==> config.mk <==
export PLATFORM = asap7
export DESIGN_NAME = alu_dmem_stage
export DESIGN_NICKNAME = d
export VERILOG_FILES = /design/src/rtl/alu_dmem_pkg.sv /design/src/rtl/add32_cla.sv /design/src/rtl/alu_dmem_stage.sv
export SDC_FILE = /design/constraint.sdc
export NUM_CORES = 2
export LEC_CHECK = 0
export BUFFER_PORTS_ARGS = -buffer_cell BUFx2_ASAP7_75t_R
export CAP_MARGIN = 5
export CORE_ASPECT_RATIO = 0.6
export CORE_UTILIZATION = 28
export CORNER = BC
export DETAILED_ROUTE_END_ITERATION = 12
export PLACE_DENSITY = 0.45
export SYNTH_ARGS = -nofsm -noshare
export SYNTH_HDL_FRONTEND = slang
export SYNTH_HIERARCHICAL = 1
export SYNTH_MINIMUM_KEEP_SIZE = 0
export SYNTH_SLANG_ARGS = --single-unit
==> constraint.sdc <==
# times in ps, capacitances in fF
create_clock -name clk -period 15750 [get_ports clk]
set_input_delay 4725 -clock clk [delete_from_list [all_inputs] [get_ports clk]]
set_output_delay 4725 -clock clk [all_outputs]
set_load 2 [all_outputs]
==> src/rtl/alu_dmem_pkg.sv <==
// alu_dmem_pkg: shared ALU op encodings, op field type and datapath width
package alu_dmem_pkg;
    localparam int DATA_W = 32;
    typedef logic [3:0] alu_op_t;
    localparam alu_op_t ALU_AND = 4'b0000;
    localparam alu_op_t ALU_OR  = 4'b0001;
    localparam alu_op_t ALU_ADD = 4'b0010;
    localparam alu_op_t ALU_SUB = 4'b0110;
    localparam alu_op_t ALU_SLT = 4'b0111;
    localparam alu_op_t ALU_NOR = 4'b1100;
endpackage

==> src/rtl/add32_cla.sv <==
// add32_cla: 32-bit adder from eight 4-bit carry-lookahead groups
module add32_cla (
    input  logic [31:0] a,
    input  logic [31:0] b,
    input  logic        cin,
    output logic [31:0] sum,
    output logic        cout
);
    logic [31:0] p, g;
    logic [7:0]  grp_p, grp_g;
    logic [8:0]  gc;
    assign p = a ^ b;
    assign g = a & b;
    for (genvar i = 0; i < 8; i++) begin : grp
        logic [3:0] gp, gg;
        logic [3:0] c;
        assign gp = p[4*i +: 4];
        assign gg = g[4*i +: 4];
        assign c[0] = gc[i];
        assign c[1] = gg[0] | (gp[0] & gc[i]);
        assign c[2] = gg[1] | (gp[1] & gg[0]) | (gp[1] & gp[0] & gc[i]);
        assign c[3] = gg[2] | (gp[2] & gg[1]) | (gp[2] & gp[1] & gg[0]) | (gp[2] & gp[1] & gp[0] & gc[i]);
        assign grp_g[i] = gg[3] | (gp[3] & gg[2]) | (gp[3] & gp[2] & gg[1]) | (gp[3] & gp[2] & gp[1] & gg[0]);
        assign grp_p[i] = &gp;
        assign sum[4*i +: 4] = gp ^ c;
    end
    // group carries from group generate/propagate, independent of in-group carries
    always_comb begin
        gc[0] = cin;
        for (int k = 0; k < 8; k++) gc[k+1] = grp_g[k] | (grp_p[k] & gc[k]);
    end
    assign cout = gc[8];
endmodule

==> src/rtl/alu_dmem_stage.sv <==
// alu_dmem_stage: 32-bit ALU feeding a word-organised data memory; ALU_OVERFLOW_EN adds an ovf port
module alu_dmem_stage #(
    parameter int DATA_W    = 32,
    parameter int RAM_DEPTH = 256
) (
    input  logic              clk,
    input  logic              rst,
    input  logic [DATA_W-1:0] a,
    input  logic [DATA_W-1:0] b,
    input  logic [3:0]        alu_ctr,
    output logic [DATA_W-1:0] y,
    output logic              zero,
    output logic              cout,
    input  logic              cs_ram,
    input  logic              we,
    input  logic              oe,
    input  logic [DATA_W-1:0] d_in,
    output logic [DATA_W-1:0] d_out
`ifdef ALU_OVERFLOW_EN
    ,
    output logic              ovf
`endif
);
    import alu_dmem_pkg::*;
    localparam int AW    = $clog2(RAM_DEPTH);
    localparam int WORDS = RAM_DEPTH / 4;
    logic              sub, arith, carry, ovf_i;
    logic [DATA_W-1:0] bb, sum;
    logic [AW-3:0]     idx;
    logic [DATA_W-1:0] mem [WORDS];
    assign sub   = (alu_ctr == ALU_SUB) || (alu_ctr == ALU_SLT);
    assign arith = sub || (alu_ctr == ALU_ADD);
    assign bb    = sub ? ~b : b;
    add32_cla u_add (.a(a), .b(bb), .cin(sub), .sum(sum), .cout(carry));
    assign ovf_i = (a[DATA_W-1] == bb[DATA_W-1]) && (sum[DATA_W-1] != a[DATA_W-1]);
    // result select; unknown op codes give zero
    always_comb begin
        y = (alu_ctr == ALU_AND) ? (a & b) :
            (alu_ctr == ALU_OR)  ? (a | b) :
            (alu_ctr == ALU_ADD || alu_ctr == ALU_SUB) ? sum :
            (alu_ctr == ALU_SLT) ? {{(DATA_W-1){1'b0}}, sum[DATA_W-1] ^ ovf_i} :
            (alu_ctr == ALU_NOR) ? ~(a | b) : '0;
    end
    assign zero = (y == '0);
    assign cout = arith & carry;
`ifdef ALU_OVERFLOW_EN
    assign ovf = arith & ovf_i;
`endif
    assign idx = y[AW-1:2];
    // word writes on the clock; reset wipes the whole array
    always_ff @(posedge clk or posedge rst) begin
        if (rst) for (int k = 0; k < WORDS; k++) mem[k] <= '0;
        else if (cs_ram && we) mem[idx] <= d_in;
    end
    assign d_out = (cs_ram && oe && !we && !rst) ? mem[idx] : '0;
endmodule

==> asap7_excerpts/config.mk <==
# Excerpt of asap7/config.mk
# A value set with ?= is a default, which the design's own settings replace.
export DONT_USE_CELLS          = *x1p*_ASAP7* *xp*_ASAP7*
export DONT_USE_CELLS          += SDF* ICG*
export MIN_ROUTING_LAYER       ?= M2
export MIN_CLK_ROUTING_LAYER   ?= M4
export MAX_ROUTING_LAYER       ?= M7
==> asap7_excerpts/tech.lef <==
# Excerpt of asap7/lef/asap7_tech_1x_201209.lef
LAYER M1
  TYPE ROUTING ;
  DIRECTION VERTICAL ;
  PITCH 0.036 ;
  WIDTH 0.018 ;
END M1
LAYER M2
  TYPE ROUTING ;
  DIRECTION HORIZONTAL ;
  WIDTH 0.018 ;
  PITCH 0.045 0.036 ;
END M2
LAYER M3
  TYPE ROUTING ;
  DIRECTION VERTICAL ;
  PITCH 0.036 ;
  WIDTH 0.018 ;
END M3
LAYER M4
  TYPE ROUTING ;
  DIRECTION HORIZONTAL ;
  PITCH 0.048 ;
  WIDTH 0.024 ;
END M4
LAYER M5
  TYPE ROUTING ;
  DIRECTION VERTICAL ;
  PITCH 0.048 ;
  WIDTH 0.024 ;
END M5
LAYER M6
  TYPE ROUTING ;
  DIRECTION HORIZONTAL ;
  PITCH 0.064 ;
  WIDTH 0.032 ;
END M6
LAYER M7
  TYPE ROUTING ;
  DIRECTION VERTICAL ;
  PITCH 0.064 ;
  WIDTH 0.032 ;
  TYPE ROUTING ;
  DIRECTION VERTICAL ;
END M7
# Excerpt of asap7/lef/asap7sc7p5t_28_R_1x_220121a.lef
SITE asap7sc7p5t
  CLASS CORE ;
  SIZE 0.054 BY 0.270 ;
END asap7sc7p5t
==> asap7_excerpts/setRC.tcl <==
# Excerpt of asap7/setRC.tcl
# kohm/um and fF/um, for estimates until the routed wires are extracted.
set_layer_rc -layer M2 -resistance 4.62311E-02 -capacitance 1.84542E-01
set_layer_rc -layer M3 -resistance 3.63251E-02 -capacitance 1.53955E-01
set_layer_rc -layer M4 -resistance 2.03083E-02 -capacitance 1.89434E-01
set_layer_rc -layer M5 -resistance 1.93005E-02 -capacitance 1.71593E-01
set_layer_rc -layer M6 -resistance 1.18619E-02 -capacitance 1.76146E-01
set_layer_rc -layer M7 -resistance 1.25311E-02 -capacitance 1.47030E-01
set_wire_rc -signal -resistance 3.23151E-02 -capacitance 1.73323E-01
set_wire_rc -clock -resistance 5.13971E-02 -capacitance 1.44549E-01
==> asap7_excerpts/cells.lib <==
/* An excerpt, not the whole library; the values are those that the flow read. Cells: for some kinds
   of gate, the type with the most total area after synthesis. It also covers part of the worst
   setup path after synthesis. Delay tables are given for some arcs of that path, cut to the rows
   and columns near its slews and loads. Of an arc's conditions, only those that set its delay on
   the path are kept. All files have the units and conditions of the first. Everything else is left
   out. */
/* asap7/lib/NLDM/asap7sc7p5t_INVBUF_RVT_FF_nldm_220122.lib.gz */
library (asap7sc7p5t_INVBUF_RVT_FF_nldm_211120) {
  delay_model : table_lookup;
  capacitive_load_unit (1,ff);
  leakage_power_unit : "1pW";
  time_unit : "1ps";
  voltage_unit : "1V";
  nom_temperature : 0;
  nom_voltage : 0.77;
  operating_conditions (PVT_0P77V_0C) {
    process : 1;
    temperature : 0;
    voltage : 0.77;
  }
  lu_table_template (delay_template_7x7_x1) {
    variable_1 : input_net_transition;
    variable_2 : total_output_net_capacitance;
  }
  cell (BUFx2_ASAP7_75t_R) {
    area : 0.0729;
    pin (Y) {
      direction : output;
      function : "A";
      timing () {
        related_pin : "A";
        timing_sense : positive_unate;
        timing_type : combinational;
        cell_rise (delay_template_7x7_x1) {
          index_1 ("20, 40, 80, 160");
          index_2 ("5.76, 11.52, 23.04");
          values ( \
            "23.4934, 31.2509, 46.5124", \
            "27.2907, 35.1222, 50.3904", \
            "32.3042, 40.0777, 55.4388", \
            "38.8072, 46.5747, 61.8341" \
          );
        }
      }
    }
    pin (A) {
      direction : input;
      capacitance : 0.577042;
      rise_capacitance : 0.577042;
      fall_capacitance : 0.576706;
    }
  }
  cell (INVx1_ASAP7_75t_R) {
    area : 0.04374;
    pin (Y) {
      direction : output;
      function : "!A";
      timing () {
        related_pin : "A";
        timing_sense : negative_unate;
        timing_type : combinational;
        cell_rise (delay_template_7x7_x1) {
          index_1 ("5, 10, 20");
          index_2 ("23.04, 46.08");
          values ( \
            "63.8098, 124.057", \
            "65.3812, 125.717", \
            "68.7532, 129.057" \
          );
        }
      }
    }
    pin (A) {
      direction : input;
      capacitance : 0.683716;
      rise_capacitance : 0.683678;
      fall_capacitance : 0.683716;
    }
  }
}
/* asap7/lib/NLDM/asap7sc7p5t_OA_RVT_FF_nldm_211120.lib.gz */
library (asap7sc7p5t_OA_RVT_FF_nldm_211120) {
  lu_table_template (delay_template_7x7_x1) {
    variable_1 : input_net_transition;
    variable_2 : total_output_net_capacitance;
  }
  cell (OA21x2_ASAP7_75t_R) {
    area : 0.10206;
    leakage_power () {
      value : 118.393;
    }
    pin (Y) {
      direction : output;
      function : "(A1 * B) + (A2 * B)";
      timing () {
        related_pin : "B";
        timing_sense : positive_unate;
        timing_type : combinational;
        when : "(A1 * !A2)";
        cell_rise (delay_template_7x7_x1) {
          index_1 ("10, 20, 40, 80");
          index_2 ("1.44, 2.88");
          values ( \
            "17.1387, 19.688", \
            "18.9316, 21.4773", \
            "21.713, 24.3251", \
            "25.7161, 28.3808" \
          );
        }
      }
    }
    pin (A1) {
      direction : input;
      capacitance : 0.618357;
      rise_capacitance : 0.61012;
      fall_capacitance : 0.618357;
    }
    pin (A2) {
      direction : input;
      capacitance : 0.64849;
      rise_capacitance : 0.64849;
      fall_capacitance : 0.648421;
    }
    pin (B) {
      direction : input;
      capacitance : 0.636321;
      rise_capacitance : 0.636321;
      fall_capacitance : 0.629252;
    }
  }
}
/* asap7/lib/NLDM/asap7sc7p5t_SIMPLE_RVT_FF_nldm_211120.lib.gz */
library (asap7sc7p5t_SIMPLE_RVT_FF_nldm_250407) {
  lu_table_template (delay_template_7x7) {
    variable_1 : input_net_transition;
    variable_2 : total_output_net_capacitance;
  }
  cell (AND3x1_ASAP7_75t_R) {
    area : 0.08748;
    cell_leakage_power : 64.4823;
    leakage_power () {
      value : 64.4823;
    }
    pin (Y) {
      direction : output;
      function : "(A * B * C)";
    }
    pin (A) {
      direction : input;
      capacitance : 0.653322;
      rise_capacitance : 0.652422;
      fall_capacitance : 0.653322;
    }
    pin (B) {
      direction : input;
      capacitance : 0.612447;
      rise_capacitance : 0.612447;
      fall_capacitance : 0.601276;
    }
    pin (C) {
      direction : input;
      capacitance : 0.645417;
      rise_capacitance : 0.645417;
      fall_capacitance : 0.633478;
    }
  }
  cell (AND4x1_ASAP7_75t_R) {
    area : 0.10206;
    pin (Y) {
      direction : output;
      function : "(A * B * C * D)";
      timing () {
        related_pin : "D";
        timing_sense : positive_unate;
        timing_type : combinational;
        cell_rise (delay_template_7x7) {
          index_1 ("80, 160, 320");
          index_2 ("0.72, 1.44");
          values ( \
            "26.7493, 29.7651", \
            "29.9204, 33.1069", \
            "34.1975, 37.717" \
          );
        }
      }
    }
    pin (A) {
      direction : input;
      capacitance : 0.65759;
      rise_capacitance : 0.656388;
      fall_capacitance : 0.65759;
    }
    pin (B) {
      direction : input;
      capacitance : 0.613859;
      rise_capacitance : 0.613859;
      fall_capacitance : 0.603316;
    }
    pin (C) {
      direction : input;
      capacitance : 0.612111;
      rise_capacitance : 0.612111;
      fall_capacitance : 0.600632;
    }
    pin (D) {
      direction : input;
      capacitance : 0.630056;
      rise_capacitance : 0.630056;
      fall_capacitance : 0.617848;
    }
  }
  cell (NAND2x1_ASAP7_75t_R) {
    area : 0.08748;
    cell_leakage_power : 73.0228;
    leakage_power () {
      value : 73.0228;
    }
    pin (Y) {
      direction : output;
      function : "(!A) + (!B)";
    }
    pin (A) {
      direction : input;
      capacitance : 1.07898;
      rise_capacitance : 1.07898;
      fall_capacitance : 1.04531;
    }
    pin (B) {
      direction : input;
      capacitance : 1.08055;
      rise_capacitance : 1.07894;
      fall_capacitance : 1.08055;
    }
  }
}
/* asap7/lib/NLDM/asap7sc7p5t_SEQ_RVT_FF_nldm_220123.lib */
library (asap7sc7p5t_SEQ_RVT_FF_nldm_220123) {
  cell (DFFASRHQNx1_ASAP7_75t_R) {
    area : 0.37908;
    leakage_power () {
      value : 190.671;
    }
    pin (QN) {
      direction : output;
      function : "IQN";
    }
    pin (CLK) {
      direction : input;
      capacitance : 0.503152;
      rise_capacitance : 0.503152;
      fall_capacitance : 0.502958;
    }
    pin (D) {
      direction : input;
      capacitance : 0.623429;
      rise_capacitance : 0.623429;
      fall_capacitance : 0.620511;
    }
    pin (RESETN) {
      direction : input;
      capacitance : 0.802909;
      rise_capacitance : 0.802909;
      fall_capacitance : 0.800303;
    }
    pin (SETN) {
      direction : input;
      capacitance : 1.16446;
      rise_capacitance : 1.16211;
      fall_capacitance : 1.16446;
    }
    ff (IQN,IQNN) {
      clear : "!SETN";
      clocked_on : "CLK";
      next_state : "!D";
      preset : "!RESETN";
    }
  }
}
The excerpt's cells in the synthesized netlist
Cells by type: DFFASRHQNx1 (count 2048, area of all instances 776.356 um2); OA21x2 (count 2085, area of all instances 212.795 um2); NAND2x1 (count 2052, area of all instances 179.509 um2); AND3x1 (count 2020, area of all instances 176.710 um2); BUFx2 (count 1049, area of all instances 76.472 um2); INVx1 (count 106, area of all instances 4.636 um2); AND4x1 (count 18, area of all instances 1.837 um2); types not in the excerpt (35) (count 1365, area of all instances 160.045 um2); total (count 10743, area of all instances 1588.360 um2).

Slew, load and delay along the worst setup path after synthesis
No wires, ideal clock.

Kind: input to output. Input arrival: 4725.0 ps.

Arcs: INVx1 (timing arc A -> Y, edges fall -> rise, slew at the input 0.0 ps, fanout 2049, output load 1645.03 fF, arc delay 4297.3 ps, arrival at the output 9022.3 ps); AND4x1 (timing arc D -> Y, edges rise -> rise, slew at the input 9714.2 ps, fanout 1, output load 0.58 fF, arc delay 280.7 ps, arrival at the output 9303.1 ps); BUFx2 (timing arc A -> Y, edges rise -> rise, slew at the input 137.8 ps, fanout 10, output load 6.21 fF, arc delay 37.6 ps, arrival at the output 9340.7 ps); BUFx2 (timing arc A -> Y, edges rise -> rise, slew at the input 23.8 ps, fanout 10, output load 6.36 fF, arc delay 25.0 ps, arrival at the output 9365.7 ps); OA21x2 (timing arc B -> Y, edges rise -> rise, slew at the input 22.0 ps, fanout 1, output load 2.00 fF, arc delay 20.2 ps, arrival at the output 9385.9 ps).

Data arrival time: 9385.9 ps. Required time: 11025.0 ps. Slack: 1639.1 ps.

==> metrics.txt <==
status complete, but fails checks; violated checks slew limit; final WL 50710 um; final-report hold violation count 0; reg2reg end mem[958]$_DFFE_PP0P_; Most common cell on crit path FAx1; 1st-iter DRT viols 2869; worst r2r src mem[958]$_DFFE_PP0P_; R2R setup slack 15651 ps; Design Power 0.0004861 W; sw frac 28.96%; CP Class in -> out; H-tree levels 3; pre-CTS WS 5518 ps; crit-path cells BUFx2, AND3x1, BUFx3, XOR2x2, FAx1, INVx1, FAx1, FAx1, INVx1, OR4x1, AND4x2, INVx6, BUFx6f, BUFx6f, BUFx3, AND3x1, OR4x1, OA22x2, AND5x1, AOI21x1, BUFx2; crit-path max FO 94; clock power share 35.4%; Core ar. 5642 um^2; Setup Viol. Count Final 0; Final period util 65.23%; Async S/R FF share, synth 100.0%; HP Class reg -> reg; TNS Setup 0 ps; Critical Path Source alu_ctr[1]; actual slew at the worst max-slew pin 449.5 ps; highest-count cells in the layout ignoring fill and taps OA21x2, DFFASRHQNx1, TIEHIx1; vias post-DR 116600; Worst Setup EP d_out[27]; Avg Cell Area, Syn 0.1479 um^2; Area Growth Syn to Fin 7.204%; clock buffer count from CTS 99; input/output buffers 170; Leak 1057 nW; Largest regs mem x2048; postcts setup bufs 0; Final ANT Viol Nets 0; Seq cells post-synth 2048; Clock Latency Late Sink 109 ps; CTS clk-pin slew, worst paths 19 ps; Crit. path cell count 21; R2R depth 3; die footprint 5988 um^2; drt pass-1 iters 4; sequential area share after synthesis 48.88%; number of global-route vias before repair 94480; WP buf/inv 9; Die X 99.23 um; vias per cell 8.998; max FFs per register 2048; clk root buf BUFx24; Die Height 60.34 um; clk sinks 2048; layout cell share with drive strength beyond 1 24.19%; Startpoint Class input port; FMAX 0.09734 GHz; unrepaired setup endpoints after global routing no; Slowest-stage cell, CP BUFx3; IO Pins 171; Max IR drop VDD 0.0001586 V; DRC 0; Post-Syn Area 1588 um^2; gpl congestion 0.5623; most flop-heavy register mem; cell class contributing the biggest share of worst-path delay buffers and inverters; Max Clock Skew 0 ps; Antenna diodes 0; Comb power frac 20.7%; initial core utilization 28.15%; MaxCap Viol Count 0; Tmin final 10274 ps; Max clock buf depth 3; Main synth FF type DFFASRHQNx1; Tot GR Track Use 9.710%; Nets 12240; WL per Instance 3.914 um; commonest non-fill, non-tap cell in the layout OA21x2; post-placement cell area 1647 um^2; CTS tree done; largest net degree at the start of global routing 126; Mapped Cells 10740; Post-CTS Hold Fix Bufs 0; CP peak stage delay 86 ps; # resized after CTS 0; normalized max-slew margin -40.48%; crit path capture type output port; Congestion Overflow GR 0; fin. max-slew vios 140; Setup WS post-layout 5476 ps; CP arrival 5549 ps; Req. time, crit path 11025 ps; row count 215; Switch Pwr 0.0001408 W; post-synth cell types 42; Power Dens Cells 285.4 nW/um^2; worst hold margin 47.39 ps; hpwl dp 29880 um; global-route wire length before repair 69640 um; cell-internal power 0.0003442 W; design area 1703 um^2; Seq pwr share 43.9%; Synth Warn # 33
[how the worst min path moves through the flow]
stage | cells past startpoint | endpoint | from | slack [ps]
5_1_grt | 2 | mem[1217]$_DFFE_PP0P_ | mem[1217]$_DFFE_PP0P_ | 48
4_1_cts | 2 | mem[795]$_DFFE_PP0P_ | mem[795]$_DFFE_PP0P_ | 47
3_3_place_gp | 2 | mem[1947]$_DFFE_PP0P_ | mem[1947]$_DFFE_PP0P_ | 47
3_5_place_dp | 2 | mem[1889]$_DFFE_PP0P_ | mem[1889]$_DFFE_PP0P_ | 47
2_1_floorplan | 2 | mem[510]$_DFFE_PP0P_ | mem[510]$_DFFE_PP0P_ | 46
6_report | 2 | mem[1813]$_DFFE_PP0P_ | mem[1813]$_DFFE_PP0P_ | 47
[power groups by stage]
stage          logic [W]  clock network, W  registers, W
2_1_floorplan  0.0000870                 0      0.000273
3_3_place_gp    0.000100                 0      0.000218
3_5_place_dp    0.000100                 0      0.000217
5_1_grt         0.000105          0.000180      0.000214
6_report        0.000101          0.000172      0.000213
4_1_cts         0.000100          0.000175      0.000213
[stage by stage]
| step | util [%] | instances |
|---|---|---|
| after floorplan | - | 12790 |
| after global placement | 29.19 | 12770 |
| after detailed placement | 29.19 | 12770 |
| after CTS | 30.16 | 12950 |
| after global routing | 30.18 | 12960 |
| final | 30.18 | 12960 |
[cells in the mapped netlist, types with 9 or more instances]
cell | instances | area (um^2)
AO32x1 | 28 | 3.266
AND4x1 | 18 | 1.837
NAND2x2 | 62 | 9.040
XNOR2x2 | 43 | 6.896
AND3x1 | 2020 | 176.7
NOR2x1 | 12 | 1.050
OAI22x1 | 185 | 26.97
BUFx2 | 1049 | 76.47
XOR2x2 | 37 | 5.934
NAND2x1 | 2052 | 179.5
BUFx3 | 78 | 6.823
OR5x1 | 67 | 7.815
BUFx5 | 9 | 1.050
INVx1 | 106 | 4.636
AND2x2 | 28 | 2.449
MAJx2 | 28 | 3.674
AOI211x1 | 9 | 1.575
OAI21x1 | 27 | 3.149
OA21x2 | 2085 | 212.8
BUFx6f | 11 | 1.604
FAx1 | 10 | 2.041
OA22x2 | 27 | 3.937
OA211x2 | 23 | 2.683
OR4x1 | 525 | 53.58
DFFASRHQNx1 | 2048 | 776.4
OR2x2 | 22 | 1.925
AO21x1 | 59 | 5.161
AO221x1 | 26 | 3.791
AND5x1 | 11 | 1.283
[tightest hold or removal path, cell delays in order (launching register included)]
cell	delay, ps
DFFASRHQNx1	43
NAND2x1	7
OA21x2	12
[per-layer routing]
| metal | GRT usage [%] | vias up | wire, um |
|---|---|---|---|
| M3 | 17.32 | 6529 | 21760 |
| M5 | 0.9483 | 4 | 752 |
| M6 | 0 | 0 | 2 |
| M4 | 2.370 | 437 | 4336 |
| M2 | 27.22 | 71670 | 23860 |
| M7 | 0 | - | 0 |
| M1 | - | 37940 | - |
[cell families after synthesis]
logic type	share of synthesized area (%)
AOI/OAI and AO/OA	16.68
DFF	48.88
and+or+nand+nor	27.47
buffers and inverters	5.785
other	0.002754
adders and majority gates	0.3598
xor gates and xnor gates	0.8188
[cell type report]
class | count | area [um^2]
tie cells | 2048 | 89.58
well taps | 755 | 22.02
clock buffers | 144 | 50.68
repair buffers | 384 | 33.97
inverters | 112 | 5.205
flip-flops and latches | 2048 | 776.4
multi-input cells | 7427 | 721.1
clock inverters | 38 | 3.849
fillers | 25670 | 3940
Power figures use the tool's default switching activity.
